[config.mk]
export PLATFORM = asap7
export DESIGN_NAME = uart_tx_ctrl
export DESIGN_NICKNAME = d
export VERILOG_FILES = /design/src/rtl/uart_pkg.sv /design/src/rtl/sync_fifo.sv /design/src/rtl/uart_tx_ctrl.sv
export SDC_FILE = /design/constraint.sdc
export NUM_CORES = 1
export LEC_CHECK = 0
export BUFFER_PORTS_ARGS = -buffer_cell BUFx2_ASAP7_75t_R
export CELL_PAD_IN_SITES_DETAIL_PLACEMENT = 0
export CELL_PAD_IN_SITES_GLOBAL_PLACEMENT = 1
export CORE_MARGIN = 2
export CORE_UTILIZATION = 44
export CORNER = BC
export DETAILED_ROUTE_END_ITERATION = 8
export PLACE_DENSITY = 0.82
export SLEW_MARGIN = 40
export SYNTH_ARGS = -nofsm -noshare
export SYNTH_HDL_FRONTEND = slang
export SYNTH_HIERARCHICAL = 1
export SYNTH_MINIMUM_KEEP_SIZE = 0
export SYNTH_SLANG_ARGS = --single-unit
[constraint.sdc]
# times in ps, capacitances in fF
create_clock -name clk -period 270 [get_ports clk]
set_input_delay 54 -clock clk [delete_from_list [all_inputs] [get_ports clk]]
set_output_delay 54 -clock clk [all_outputs]
set_load 1 [all_outputs]
[src/rtl/uart_pkg.sv]
// uart_pkg: shared UART state encoding, CSR addresses and status bit positions
package uart_pkg;
    typedef enum logic [1:0] {IDLE = 2'd0, START = 2'd1, DATA = 2'd2, STOP = 2'd3} tx_state_e;
    localparam logic [11:0] CSR_MUARTTX   = 12'h7c0;
    localparam logic [11:0] CSR_MUARTSTAT = 12'hfc0;
    localparam logic [11:0] CSR_MUARTRX   = 12'hfc1;
    localparam int STAT_TXFULL_BIT = 0;
    localparam int STAT_TXIDLE_BIT = 1;
endpackage

[src/rtl/sync_fifo.sv]
// sync_fifo: single-clock FIFO with occupancy count; pushes when full and pops when empty are ignored
module sync_fifo #(
    parameter int WIDTH = 8,
    parameter int DEPTH = 8
) (
    input  logic                     clk,
    input  logic                     rst,
    input  logic                     push_i,
    input  logic [WIDTH-1:0]         data_i,
    input  logic                     pop_i,
    output logic [WIDTH-1:0]         data_o,
    output logic                     full_o,
    output logic                     empty_o,
    output logic [$clog2(DEPTH):0]   count_o
);
    localparam int AW = $clog2(DEPTH);
    localparam int CW = AW + 1;
    logic [WIDTH-1:0] mem_q [DEPTH];
    logic [AW-1:0] wr_q, rd_q;
    logic [CW-1:0] count_q;
    logic do_push, do_pop;
    assign full_o  = count_q == CW'(DEPTH);
    assign empty_o = count_q == '0;
    assign count_o = count_q;
    assign data_o  = mem_q[rd_q];
    assign do_push = push_i & ~full_o;
    assign do_pop  = pop_i & ~empty_o;
    always_ff @(posedge clk) begin
        if (do_push) mem_q[wr_q] <= data_i;
    end
    always_ff @(posedge clk) begin
        if (!rst) begin
            wr_q    <= '0;
            rd_q    <= '0;
            count_q <= '0;
        end else begin
            if (do_push) wr_q <= wr_q + AW'(1);
            if (do_pop) rd_q <= rd_q + AW'(1);
            count_q <= count_q + CW'(do_push) - CW'(do_pop);
        end
    end
endmodule

[src/rtl/uart_tx_ctrl.sv]
// uart_tx_ctrl: FIFO-buffered 8N1 UART transmitter with muartstat status outputs
module uart_tx_ctrl import uart_pkg::*; #(
    parameter int CLKS_PER_BIT = 16,
    parameter int FIFO_DEPTH   = 8
) (
    input  logic                          clk,
    input  logic                          rst,
    input  logic                          tx_valid,
    input  logic [7:0]                    tx_data,
    output logic                          tx_ready,
    output logic                          stat_txfull,
    output logic                          stat_txidle,
    output logic [$clog2(FIFO_DEPTH):0]   stat_txcount,
    output logic                          uart_txd
);
    localparam int BW = $clog2(CLKS_PER_BIT);
    tx_state_e state_q, state_d;
    logic [BW-1:0] baud_q, baud_d;
    logic [2:0] bit_q, bit_d;
    logic [7:0] shift_q, shift_d;
    logic txd_q, txd_d;
    logic pop, empty, full, baud_last;
    logic [7:0] head;
    sync_fifo #(.WIDTH(8), .DEPTH(FIFO_DEPTH)) u_fifo (
        .clk     (clk),
        .rst     (rst),
        .push_i  (tx_valid),
        .data_i  (tx_data),
        .pop_i   (pop),
        .data_o  (head),
        .full_o  (full),
        .empty_o (empty),
        .count_o (stat_txcount)
    );
    assign tx_ready    = ~full;
    assign stat_txfull = full;
    assign stat_txidle = (state_q == IDLE) & empty;
    assign uart_txd    = txd_q;
    assign baud_last   = baud_q == BW'(CLKS_PER_BIT - 1);
    always_comb begin
        state_d = state_q;
        bit_d   = bit_q;
        shift_d = shift_q;
        pop     = 1'b0;
        case (state_q)
            IDLE: if (!empty) begin
                pop     = 1'b1;
                shift_d = head;
                state_d = START;
            end
            START: if (baud_last) begin
                bit_d   = 3'd0;
                state_d = DATA;
            end
            DATA: if (baud_last) begin
                shift_d = shift_q >> 1;
                bit_d   = bit_q + 3'd1;
                state_d = (bit_q == 3'd7) ? STOP : DATA;
            end
            default: if (baud_last) begin
                // chain straight into the next start bit so queued bytes leave gapless
                pop     = ~empty;
                shift_d = empty ? shift_q : head;
                state_d = empty ? IDLE : START;
            end
        endcase
        baud_d = (state_q == IDLE || baud_last || state_d != state_q) ? '0 : baud_q + BW'(1);
        txd_d  = (state_d == START) ? 1'b0 : (state_d == DATA) ? shift_d[0] : 1'b1;
    end
    always_ff @(posedge clk) begin
        if (!rst) begin
            state_q <= IDLE;
            baud_q  <= '0;
            bit_q   <= '0;
            shift_q <= '0;
            txd_q   <= 1'b1;
        end else begin
            state_q <= state_d;
            baud_q  <= baud_d;
            bit_q   <= bit_d;
            shift_q <= shift_d;
            txd_q   <= txd_d;
        end
    end
endmodule

# Yosys cells after proc, flatten, opt, wreduce, memory -nomap -nowiden
# Memory sizes are Yosys's and may differ from the RTL's. A register that Yosys moved wholly into a read port is not among the register bits.
# Cells that the tools add are included.
# totals
regBits,28
ram_bits,64
in_bits,11
out_inout_bits,8
word_cells,66
mem_count,1
# op_classes
add_sub_neg,6
n_eq_ne,10
mux,23
bitwise,7
reduce_logical,10
# mem_list
memory,words,word_bits,read_ports,rd_ports_with_merged_regs,wr,line_no,text
u_fifo.mem_q,8,8,1,1,1,sync_fifo.sv:18,logic [WIDTH-1:0] mem_q [DEPTH];
# op_table
op,n
2-to-1 mux 8 bit,3
one-hot mux 8 bit (3 select lines),1
2-to-1 mux 3 bit,4
"adder 3 x 1 -> 3 bit, second input constant",3
"== test 4 bit, second input constant",2
2-to-1 mux 1 bit,8
2-to-1 mux 2 bit,4
one-hot mux 2 bit (3 select lines),1
one-hot mux 3 bit (2 select lines),1
AND reduction 3 bit,2
adder 4 x 1 -> 4 bit,1
"adder 4 x 1 -> 4 bit, second input constant",1
"== test 2 x 1 -> 1 bit, second input constant",2
"== test 2 bit, second input constant",2
zero test 4 bit,1
"inequality test 2 bit, second input constant",2
NOT 1 bit,4
nonzero test 2 bit,2
OR reduction 2 bit,2
subtractor 4 x 1 -> 4 bit,1
AND 1 bit,3
"== test 3 bit, second input constant",1
zero test 2 bit,1
logical OR 1 bit,2
2 further kinds,2

# Longest topological paths before layout
# Gate-level depths: netlist of run 1.
# depth
word_depth,7
mapped_depth,11
mapped_depth_nobuf,9

# Cells and area by module
# Netlist of run 1, hierarchy kept.
# by_module_without_submodules
mod,n_inst,cells_each,area_each_um2,seq_area_each_um2
sync_fifo,1,466,56.235,22.453
uart_tx_ctrl,1,126,15.571,5.249

# Least setup slack after synthesis of run 1
# No wires, ideal clock.
# synth_timing
path_kind,flip-flop to flip-flop
startpoint,register u_fifo.count_q[2] (netlist: u_fifo/count_o[2])
endpoint,register u_fifo.count_q[2] (netlist: u_fifo/count_o[2])
setup_time_ps,15.0
arrival_time_ps,275.5
t_required_ps,255.0
path_slack_ps,-20.6
path_stages_with_launch,12
path_buffers,3
synth_period_minus_slack_ps,290.6
path_cell_list,DFFHQNx1 -> AND4x1 -> BUFx6f -> BUFx3 -> BUFx2 -> AOI21x1 -> XOR2x2 -> NAND2x1 -> FAx1 -> XNOR2x2 -> XNOR2x2 -> AND2x2
# synth_between
elab_chain_cells,6
elab_cells_between_ends,11
classes_between,add/sub (2); eq/ne (1); mux (3); bitwise (4); reduce/logical (1)
# synth_rtl
element,line_no,text
"start, declared",sync_fifo.sv:20,logic [CW-1:0] count_q;
"start signal, assigned",sync_fifo.sv:39,count_q <= count_q + CW'(do_push) - CW'(do_pop);
zero test 4 bit (*),sync_fifo.sv:23,assign empty_o = count_q == '0;
named net empty,uart_tx_ctrl.sv:22,"logic pop, empty, full, baud_last;"
NOT 1 bit,uart_tx_ctrl.sv:62,pop = ~empty;
2-to-1 mux 1 bit,uart_tx_ctrl.sv:60,default: if (baud_last) begin
one-hot mux 1 bit (2 select lines) (*),uart_tx_ctrl.sv:45,case (state_q)
named net pop,uart_tx_ctrl.sv:22,
AND 1 bit (*),sync_fifo.sv:27,assign do_pop = pop_i & ~empty_o;
subtractor 4 x 1 -> 4 bit (*),sync_fifo.sv:39,
# The timed path passes the listed nets; every way through them passes the cells marked *.
# A chain may end at the register's enable or synchronous reset.

# Worst setup path after layout of run 1
# layout_timing
startpoint,register u_fifo.count_q[1] (netlist: u_fifo/count_o[1])
endpoint,output stat_txidle
# layout_between
elab_chain_cells,2
# layout_rtl
element,line_no,text
zero test 4 bit,sync_fifo.sv:23,
named net empty,uart_tx_ctrl.sv:22,
AND 1 bit,uart_tx_ctrl.sv:37,assign stat_txidle = (state_q == IDLE) & empty;
"end, declared",uart_tx_ctrl.sv:12,"output logic stat_txidle,"
# The timed path passes the listed nets, and every way through them passes these cells.

==> run summary, run 1 <==
status: completed
CTS root buffer: BUFx4
Hold Violations, Final: 0
largest net degree at the start of global routing: 43
Final Cycle Share: 96.1%
Slew HR: 76.7%
routed wire length: 1380 um
Final TNS setup: 0 ps
placed insts: 674
register area share after synthesis: 38.6%
Initial Utilization: 45.6%
Slew @ Worst Pin: 74.7 ps
Critical Path AT: 206 ps
upper clock frequency limit: 3850 MHz
cell with the most instances after synthesis: DFFHQNx1
Area Overhead vs Synth: 4.20%
Via Count: 4938
CTS max path bufs: 2
fin cells: 689
Max Slew Vio Count: 0
top post-synthesis cells by area: DFFHQNx1 (39%), AND3x1 (6.9%), OA21x2 (6.8%)
Skew-Pair Late Insertion Delay: 49 ps
critical path data required time: 216 ps
Die Ht: 16.8 um
max_cap viols: 0
Commonest cells post-synth: DFFHQNx1 (95), INVx1 (89), AND3x1 (57), AO21x1 (51), OA21x2 (48)
Power Density: 31200 mW/mm2
Overall Power: 0.00234 W
First-pass DRT Iterations: 4
Netlist Area Pre-Place: 71.8 um2
Clock Skews: 3.12 ps
Leakage: 46.4 nW
global-route wire length before repair: 2190 um
htree depth: 3
hold crit path type: input pin to register
Hold Buf Count CTS: 0
Hold WS: 33.3 ps
total CTS buffers: 9
Crit Path Class: register to primary output
CP Capture Point: stat_txidle
Synth area leader: DFFHQNx1
number of synthesized register bits: 95
grt total ovfl: 0
Final Critical Period: 260 ps
Final Cell Area: 74.8 um2
Synth top area share: 38.6%
number of global-route vias before repair: 4487
crit-path max FO: 18
clk sink count: 95
Worst R2R Start: baud_q[2]$_SDFF_PP0_
Die Wd: 16.8 um
YS warnings: 33
GP Congestion: 0.579
Core ar.: 158 um2
Avg Synthesized Cell Area: 0.121 um2
Via-to-Cell Ratio: 7.17
Critical Path Start: u_fifo/count_o[1]$_SDFF_PN0_
startpoint types: register
# port buffers: 18
CTS tree: done
crit path capture type: primary output
R2R depth: 9
num rows: 46
Post-Synthesis Cells: 592
share of layout cells above drive strength 1: 30.0%
Top Ports: 19
count of final setup violators: 0
capturing point of the worst reg2reg path: u_fifo/count_o[2]$_SDFF_PN0_
Post-DP Area: 73.4 um2
hold_sp: tx_data[7]
ys flop type: DFFHQNx1
count of different cell masters after synthesis: 39
total track usage: 5.95%
register clock-pin slew on the reported worst setup and hold paths: 21 ps
Avg WL per Cell: 2.00 um
nets@finish: 605
R2R Setup Slk: 15 ps
ANT nets after route: 0
DRT iter0 DRCs: 181
worst vdd ir: 6.23 mV
syn nets: 604
Residual DRC: 0
die area: 281 um2
n_diodes: 0
ys async rst share: 0%
# fillers: 821
RSZ-0062 raised after global routing: no
postcts setup bufs: 0
HPWL Detailed: 944 um
==> cells by family (layout without fill, tap and decap cells) <==
| logic type | after synthesis | in the layout | share of synthesized area [%] |
|---|---|---|---|
| DFF | 95 | 95 | 38.6 |
| AOI/OAI and AO/OA | 167 | 167 | 24.5 |
| xor gates and xnor gates | 7 | 7 | 1.58 |
| adders and majority gates | 1 | 1 | 0.284 |
| buffers and inverters | 135 | 140 | 11.2 |
| and+or+nand+nor | 187 | 187 | 23.8 |
==> power breakdown <==
part           internal (W)  switching [W]  leakage [nW]  total [W]
Combinational      0.000588       0.000525          30.2    0.00111
Sequential         0.000829       0.000113          15.2   0.000942
Clock              0.000101       0.000180         0.995   0.000281
Total               0.00152       0.000818          46.4    0.00234
==> cell type report <==
class                   count  area, um2  share of cell area [%]
multi-input cells         362       36.1                    48.2
repair buffers             33       2.83                    3.78
well taps                  92       2.68                    3.59
clock inverters             3      0.248                   0.331
clock buffers              12       1.14                    1.52
inverters                  92       4.10                    5.48
flip-flops and latches     95       27.8                    37.1
==> worst min path at each step <==
stage | depth (start not counted) | slack [ps] | end
CTS | 3 | 32 | u_fifo/mem_q[4][0]$_DFFE_PP_
finish | 3 | 33 | u_fifo/mem_q[2][7]$_DFFE_PP_
global route | 3 | 31 | u_fifo/mem_q[2][7]$_DFFE_PP_
detailed placement | 2 | 45 | u_fifo/mem_q[3][1]$_DFFE_PP_
global placement | 2 | 45 | u_fifo/mem_q[3][2]$_DFFE_PP_
floorplan | 2 | 44 | u_fifo/mem_q[1][7]$_DFFE_PP_
==> per-layer routing <==
layer	up-vias	wire, um	GRT usage [%]
M1	1987	-	-
M2	2699	559	13.7
M3	222	690	12.0
M4	30	92	1.14
M5	0	34	1.92
M6	0	0	0
M7	-	0	0
==> state kept, by name, summed over array words and instances (netlist names), named ones only <==
register        count
u_fifo/count_o      4
shift_q             8
uart_txd            1
baud_q              4
u_fifo/rd_q         3
state_q             2
u_fifo/mem_q       64
u_fifo/wr_q         3
bit_q               3
==> stage by stage <==
stage	util, %	worst slack (ps)
after floorplan	-	0.773
after global placement	46.6	19.7
after detailed placement	46.6	17.2
after CTS	47.4	3.69
after global routing	47.5	2.26
final	47.5	10.5
==> critical path: stages (launching register included) <==
cell      delay, ps
DFFHQNx2         54
AND4x2           38
BUFx4f           26
AND3x1           20
BUFx2            14
==> cells in the final DEF (no fill, tap or decap), types with 4 or more instances in the layout <==
cell type,n
XNOR2x2,4
AO32x1,8
AND3x1,57
AND2x2,9
BUFx4,9
AO21x2,10
OR3x1,40
OA21x2,48
AND4x1,4
OAI22x1,6
BUFx2,21
BUFx3,11
INVx1,89
DFFHQNx2,4
OA211x2,33
NOR2x1,22
OAI21x1,5
AO21x1,51
NAND2x1,36
DFFHQNx1,91
==> what timing repair did <==
item                                    CTS  global route
endpoints found under the setup margin    1             1
gates resized for setup                   1             2
pin swaps                                 0             0
Power figures use the tool's default switching activity.
==> run 2: changes to the inputs <==
GPL_TIMING_DRIVEN = 0   (was not set)
clock period = 220 ps   (was 270 ps; I/O delays follow)
==> run 2 against run 1 <==
  * The flow now finishes with violations (negative setup slack)
  * Sequential power is 22% higher
  * Via count is 6.4% higher
  * Sequential cell count stayed put
  * Sequential share of layout area is 3.3 points lower
  * Critical endpoint is now u_fifo/count_o[2]$_SDFF_PN0_
  * Largest power group unchanged
  * Highest routed layer unchanged
==> run summary, run 2 (synthesis gave the netlist of run 1 again) <==
status: finished with violations
failing checks: negative setup slack
count of final setup violators: 14
GRT M4 Usage: 1.25%
grt total ovfl: 0
GR peak layer: M2
num rows: 46
Critical Path AT: 298 ps
dpl ws: -64.9 ps
largest net degree at the start of global routing: 16
GP Congestion: 0.561
HPWL Detailed: 1050 um
Max Slew Vio Count: 0
Via Count: 5252
register clock-pin slew on the reported worst setup and hold paths: 22 ps
n_diodes: 0
max_cap viols: 0
number of global-route vias before repair: 4599
nets@finish: 660
Power Density: 40500 mW/mm2
upper clock frequency limit: 3920 MHz
Final Cycle Share: 116%
M4 WL post-DR: 115 um
M2 Wirelength: 602 um
Area Overhead vs Synth: 14.6%
# fillers: 809
most frequent cells in the layout: DFFHQNx1 (88), INVx1 (86), AND3x1 (56)
RSZ-0062 raised after global routing: yes
Slew HR: 85.4%
Top reg by flops: u_fifo/mem_q
most common library cell in the layout ignoring fill and taps: DFFHQNx1
CTS root buffer: BUFx4
routed wire length: 1510 um
Hold Violations, Final: 0
capturing point of the worst reg2reg path: u_fifo/count_o[2]$_SDFF_PN0_
R2R depth: 9
M3 Use GR: 13.0%
Post-DP Area: 75.7 um2
Core ar.: 158 um2
total CTS buffers: 9
Initial Utilization: 45.6%
hold_sp: rst
Leakage: 55.4 nW
Die Wd: 16.8 um
Crit Path Class: register to register
startpoint types: register
global-route wire length before repair: 2310 um
M3 wire length: 762 um
Hold Buf Count CTS: 0
Skew-Pair Late Insertion Delay: 50 ps
Worst R2R Start: baud_q[0]$_SDFF_PP0_
total track usage: 6.40%
Hold WS: 19.8 ps
ANT nets after route: 0
Clock Skews: 3.45 ps
crit path capture type: register
R2R Setup Slk: -35 ps
htree depth: 3
Die Ht: 16.8 um
Largest regs: u_fifo/mem_q x64, shift_q x8
crit-path max FO: 3
share of layout cells above drive strength 1: 37.5%
Via-to-Cell Ratio: 7.05
Final Critical Period: 255 ps
Final TNS setup: -138 ps
clk sink count: 95
hold crit path type: input pin to register
number of flip-flops in the largest register: 64
Residual DRC: 0
DRT iter0 DRCs: 138
critical path data required time: 262 ps
Final Cell Area: 82.3 um2
Avg WL per Cell: 2.02 um
final worst setup slack: -35.4 ps
Slew @ Worst Pin: 46.9 ps
First-pass DRT Iterations: 4
die area: 281 um2
M2 Use GR: 14.8%
Hold Path Depth: 3
worst vdd ir: 7.87 mV
WHS Endpoint: state_q[0]$_SDFF_PN0_
Overall Power: 0.00333 W
# port buffers: 10
CTS tree: done
Top Ports: 19
CTS max path bufs: 2
[run 2: cell count changes in the layout (fill, tap and decap cells not counted), sizes merged]
cell	before	now
BUF	45	102
INV	95	94
[run 2: worst max path at each step]
stage / start / to / slack (ps) / depth (start not counted)
after floorplan: baud_q[0]$_SDFF_PP0_ / u_fifo/count_o[2]$_SDFF_PN0_ / -47 / 9
after global placement: baud_q[0]$_SDFF_PP0_ / u_fifo/count_o[2]$_SDFF_PN0_ / -59 / 9
after detailed placement: baud_q[0]$_SDFF_PP0_ / u_fifo/count_o[2]$_SDFF_PN0_ / -65 / 9
after CTS: baud_q[0]$_SDFF_PP0_ / u_fifo/count_o[2]$_SDFF_PN0_ / -40 / 9
after global routing: baud_q[0]$_SDFF_PP0_ / u_fifo/count_o[2]$_SDFF_PN0_ / -40 / 9
final: baud_q[0]$_SDFF_PP0_ / u_fifo/count_o[2]$_SDFF_PN0_ / -35 / 9
[run 2: where the power goes]
| part | switching (W) | leakage, nW | internal [W] | total (W) |
|---|---|---|---|---|
| clock network | 0.000234 | 2.10 | 0.000276 | 0.000510 |
| registers | 0.000126 | 15.4 | 0.00102 | 0.00115 |
| logic | 0.000742 | 38.0 | 0.000935 | 0.00168 |
| total | 0.00110 | 55.4 | 0.00223 | 0.00333 |
[run 2: cell type report]
type	instances	area, um2	share of cell area (%)
multi-input combinational	362	36.4	44.2
buffer	42	4.56	5.55
tap	92	2.68	3.26
timing repair buffer	46	4.27	5.19
clock buffer	14	2.26	2.75
sequential	95	27.8	33.8
clock inverter	2	0.146	0.177
inverter	92	4.20	5.10
[run 2: per-layer routing]
layer,vias up,share of wire [%]
M1,2099,-
M2,2856,40
M3,268,51
M4,29,7.6
M5,0,1.8
M6,0,0
M7,-,0
[run 2: worst max-delay path, cell delays in order (launching register included)]
cell      delay, ps
DFFHQNx2         45
OR4x2            32
OR3x4            34
AOI21x1          16
XOR2x2           30
NAND2x2           9
FAx1             19
XNOR2x2          29
XNOR2x2          20
AND2x2           14
[run 2: stage by stage]
| stage | std cells | utilization [%] |
|---|---|---|
| floorplan | 592 | - |
| global placement | 694 | 48.0 |
| detailed placement | 694 | 48.0 |
| CTS | 727 | 50.9 |
| global route | 745 | 52.2 |
| finish | 745 | 52.2 |
[run 2: timing repair]
item / 4_1_cts / 5_1_grt
resized for setup: 21 / 18
pin swaps: 11 / 20
hold endpoints to repair: 0 / 0
setup buffers: 17 / 19
setup endpoints to repair: 14 / 18
cloned: 0 / 1
==> run 3: changes to the inputs <==
CORE_UTILIZATION = 45   (was 44)
PLACE_DENSITY = 0.83   (was 0.82)
SYNTH_HIERARCHICAL = not set   (was 1)
SYNTH_MINIMUM_KEEP_SIZE = not set   (was 0)
==> run 3 against run 2 <==
  * The flow still finishes with violations (negative setup slack)
  * Maximum frequency is 12% higher
  * Sequential cell count unchanged
  * Combinational power down 18%
  * Critical path depth down 1
  * Clock skew increased by 0.61 ps
  * Final cell count decreased by 12%
  * Worst hold slack lost 7.2 ps
  * Clock power down 8.0%
  * First-iteration DRC count grew 10%
  * Sequential share of layout area increased by 3.2 points
  * Area after synthesis down 6.9%
  * Register-to-register slack improved by 27 ps
==> run summary, run 3 <==
Die Ht: 16.2 um
number of flip-flops in the largest register: 64
Largest regs: u_fifo.mem_q x64, shift_q x8
syn nets: 535
Int Pwr: 0.00205 W
GP Congestion: 0.564
hold crit path type: input pin to register
Initial Utilization: 46.5%
total track usage: 6.09%
CTS root buffer: BUFx4
GR peak layer: M2
clock share of power: 15.3%
Final Core Density: 52.1%
upper clock frequency limit: 4370 MHz
register area share after synthesis: 41.4%
number of global-route vias before repair: 4144
Synth top area share: 41.4%
worst vdd ir: 7.55 mV
count of final setup violators: 2
Slew @ Worst Pin: 56.8 ps
Max Slew Vio Count: 0
M2 Use GR: 14.1%
htree depth: 3
top post-synthesis cells by area: DFFHQNx1 (41%), NAND2x1 (12%), OA21x2 (8.6%)
Switching Power: 0.00100 W
Avg Synthesized Cell Area: 0.128 um2
Power Density: 40700 mW/mm2
crit-path max FO: 5
Area Overhead vs Synth: 12.1%
buffers and inverters on the worst path: 0
Die Wd: 16.2 um
hold_sp: rst
First-pass DRT Iterations: 4
RSZ-0062 raised after global routing: yes
Final Critical Period: 229 ps
Slew HR: 82.3%
Crit Path Class: register to register
Skew-Pair Late Insertion Delay: 51 ps
ys flop type: DFFHQNx1
Gate power share: 45.1%
nets@finish: 578
Overall Power: 0.00305 W
num rows: 44
sequential group share of total power: 39.5%
Final Cycle Share: 104%
register clock-pin slew on the reported worst setup and hold paths: 22 ps
crit path capture type: register
clk sink count: 95
worst path cell trace: AND4x2 > AOI221x1 > XNOR2x2 > NAND2x2 > FAx1 > XNOR2x2 > XNOR2x2 > AND2x2
R2R depth: 8
critical path data required time: 265 ps
Hold Buf Count CTS: 0
slowest CP cell: DFFHQNx2
cell mode on critical path: XNOR2x2
R2R Setup Slk: -9 ps
CTS tree: done
sw frac: 32.8%
Critical Path AT: 274 ps
share of layout cells above drive strength 1: 37.5%
grt total ovfl: 0
startpoint types: register
Top Ports: 19
Hold Path Depth: 2
Hold Violations, Final: 0
routed wire length: 1290 um
Residual DRC: 0
most common library cell in the layout ignoring fill and taps: DFFHQNx1
total CTS buffers: 9
Core ar.: 144 um2
Synth area leader: DFFHQNx1
n_diodes: 0
Critical Path Start: u_fifo.count_o[3]$_SDFF_PN0_
Hold WS: 12.6 ps
Netlist Area Pre-Place: 66.8 um2
die area: 262 um2
Final Cell Area: 74.9 um2
Leakage: 48.3 nW
global-route wire length before repair: 2050 um
max incr delay on CP: 50 ps
M3 Use GR: 12.2%
Avg WL per Cell: 1.95 um
status: finished with violations
count of different cell masters after synthesis: 35
Clock Skews: 4.05 ps
CTS max path bufs: 2
Via-to-Cell Ratio: 6.78
WHS Endpoint: baud_q[3]$_SDFF_PP0_
cell with the most instances after synthesis: DFFHQNx1
GRT M4 Usage: 1.71%
YS warnings: 1
DRT iter0 DRCs: 152
Post-DP Area: 70.9 um2
number of synthesized register bits: 95
Post-Synthesis Cells: 523
Worst R2R Start: u_fifo.count_o[3]$_SDFF_PN0_
ys async rst share: 0%
Final TNS setup: -9.24 ps
failing checks: negative setup slack
HPWL Detailed: 890 um
Commonest cells post-synth: DFFHQNx1 (95), NAND2x1 (88), INVx1 (59), OA21x2 (56), OA211x2 (38)
max_cap viols: 0
Via Count: 4469
capturing point of the worst reg2reg path: u_fifo.count_o[2]$_SDFF_PN0_
Top reg by flops: u_fifo.mem_q
most frequent cells in the layout: DFFHQNx1 (92), NAND2x1 (86), INVx1 (59)
crit-path leading delay family: XOR/XNOR gates
final worst setup slack: -8.74 ps
# port buffers: 18
largest net degree at the start of global routing: 18
ANT nets after route: 0
[run 3: changes by cell type in the layout (fill, tap and decap cells not counted), moves of 6 or more]
cell and change:
NAND2x1 +52, AND3x1 -40, INVx1 -27, AO21x1 -26
OR3x1 -19, BUFx3 -12, AO21x2 -10, OA21x2 +8
AO32x1 -7, BUFx6f -7, OR4x1 +7, BUFx2 +6
[run 3: cell type report]
cell class	instances	area, um2
plain buffers	33	2.93
repair buffers	36	2.99
multi-input cells	331	33.7
fillers	748	68.8
inverters	60	2.64
flip-flops and latches	95	27.7
clock buffers	12	1.71
clock inverters	4	0.685
well taps	88	2.57
[run 3: layer usage]
metal  routed length, um  up-vias
M1                     -     1826
M2                   550     2439
M3                   634      183
M4                    80       21
M5                    22        0
M6                     0        0
M7                     0        -
[run 3: power groups by stage]
stage          logic [W]  clock network (W)  registers (W)
2_1_floorplan    0.00114                  0        0.00122
3_3_place_gp     0.00127                  0        0.00123
3_5_place_dp     0.00128                  0        0.00124
4_1_cts          0.00137           0.000474        0.00121
5_1_grt          0.00144           0.000490        0.00122
6_report         0.00138           0.000469        0.00121
[run 3: timing repair]
action                                  4_1_cts  5_1_grt
pin swaps                                     6        6
setup buffers                                12        6
endpoints found under the setup margin        3       13
gates resized for setup                      17        2
[run 3: cells by family after synthesis]
logic type	after synthesis	share of synthesized area, %
and+or+nand+nor	184	25.1
buffers and inverters	97	8.44
AOI/OAI and AO/OA	136	22.3
adders and majority gates	1	0.305
xor gates and xnor gates	10	2.42
DFF	95	41.4
[run 3: stage by stage]
step,setup WS (ps),std cells
finish,-8.74,659
global route,-15.5,659
CTS,-8.11,657
detailed placement,-56.0,629
global placement,-53.8,629
floorplan,-38.1,523
[run 3: worst max-delay path by stage]
stage | to | slack, ps | cells past startpoint
2_1_floorplan | u_fifo.count_o[2]$_SDFF_PN0_ | -38 | 9
6_report | u_fifo.count_o[2]$_SDFF_PN0_ | -9 | 8
3_5_place_dp | u_fifo.count_o[2]$_SDFF_PN0_ | -56 | 9
4_1_cts | u_fifo.count_o[2]$_SDFF_PN0_ | -8 | 9
5_1_grt | u_fifo.count_o[2]$_SDFF_PN0_ | -16 | 8
3_3_place_gp | u_fifo.count_o[2]$_SDFF_PN0_ | -54 | 9
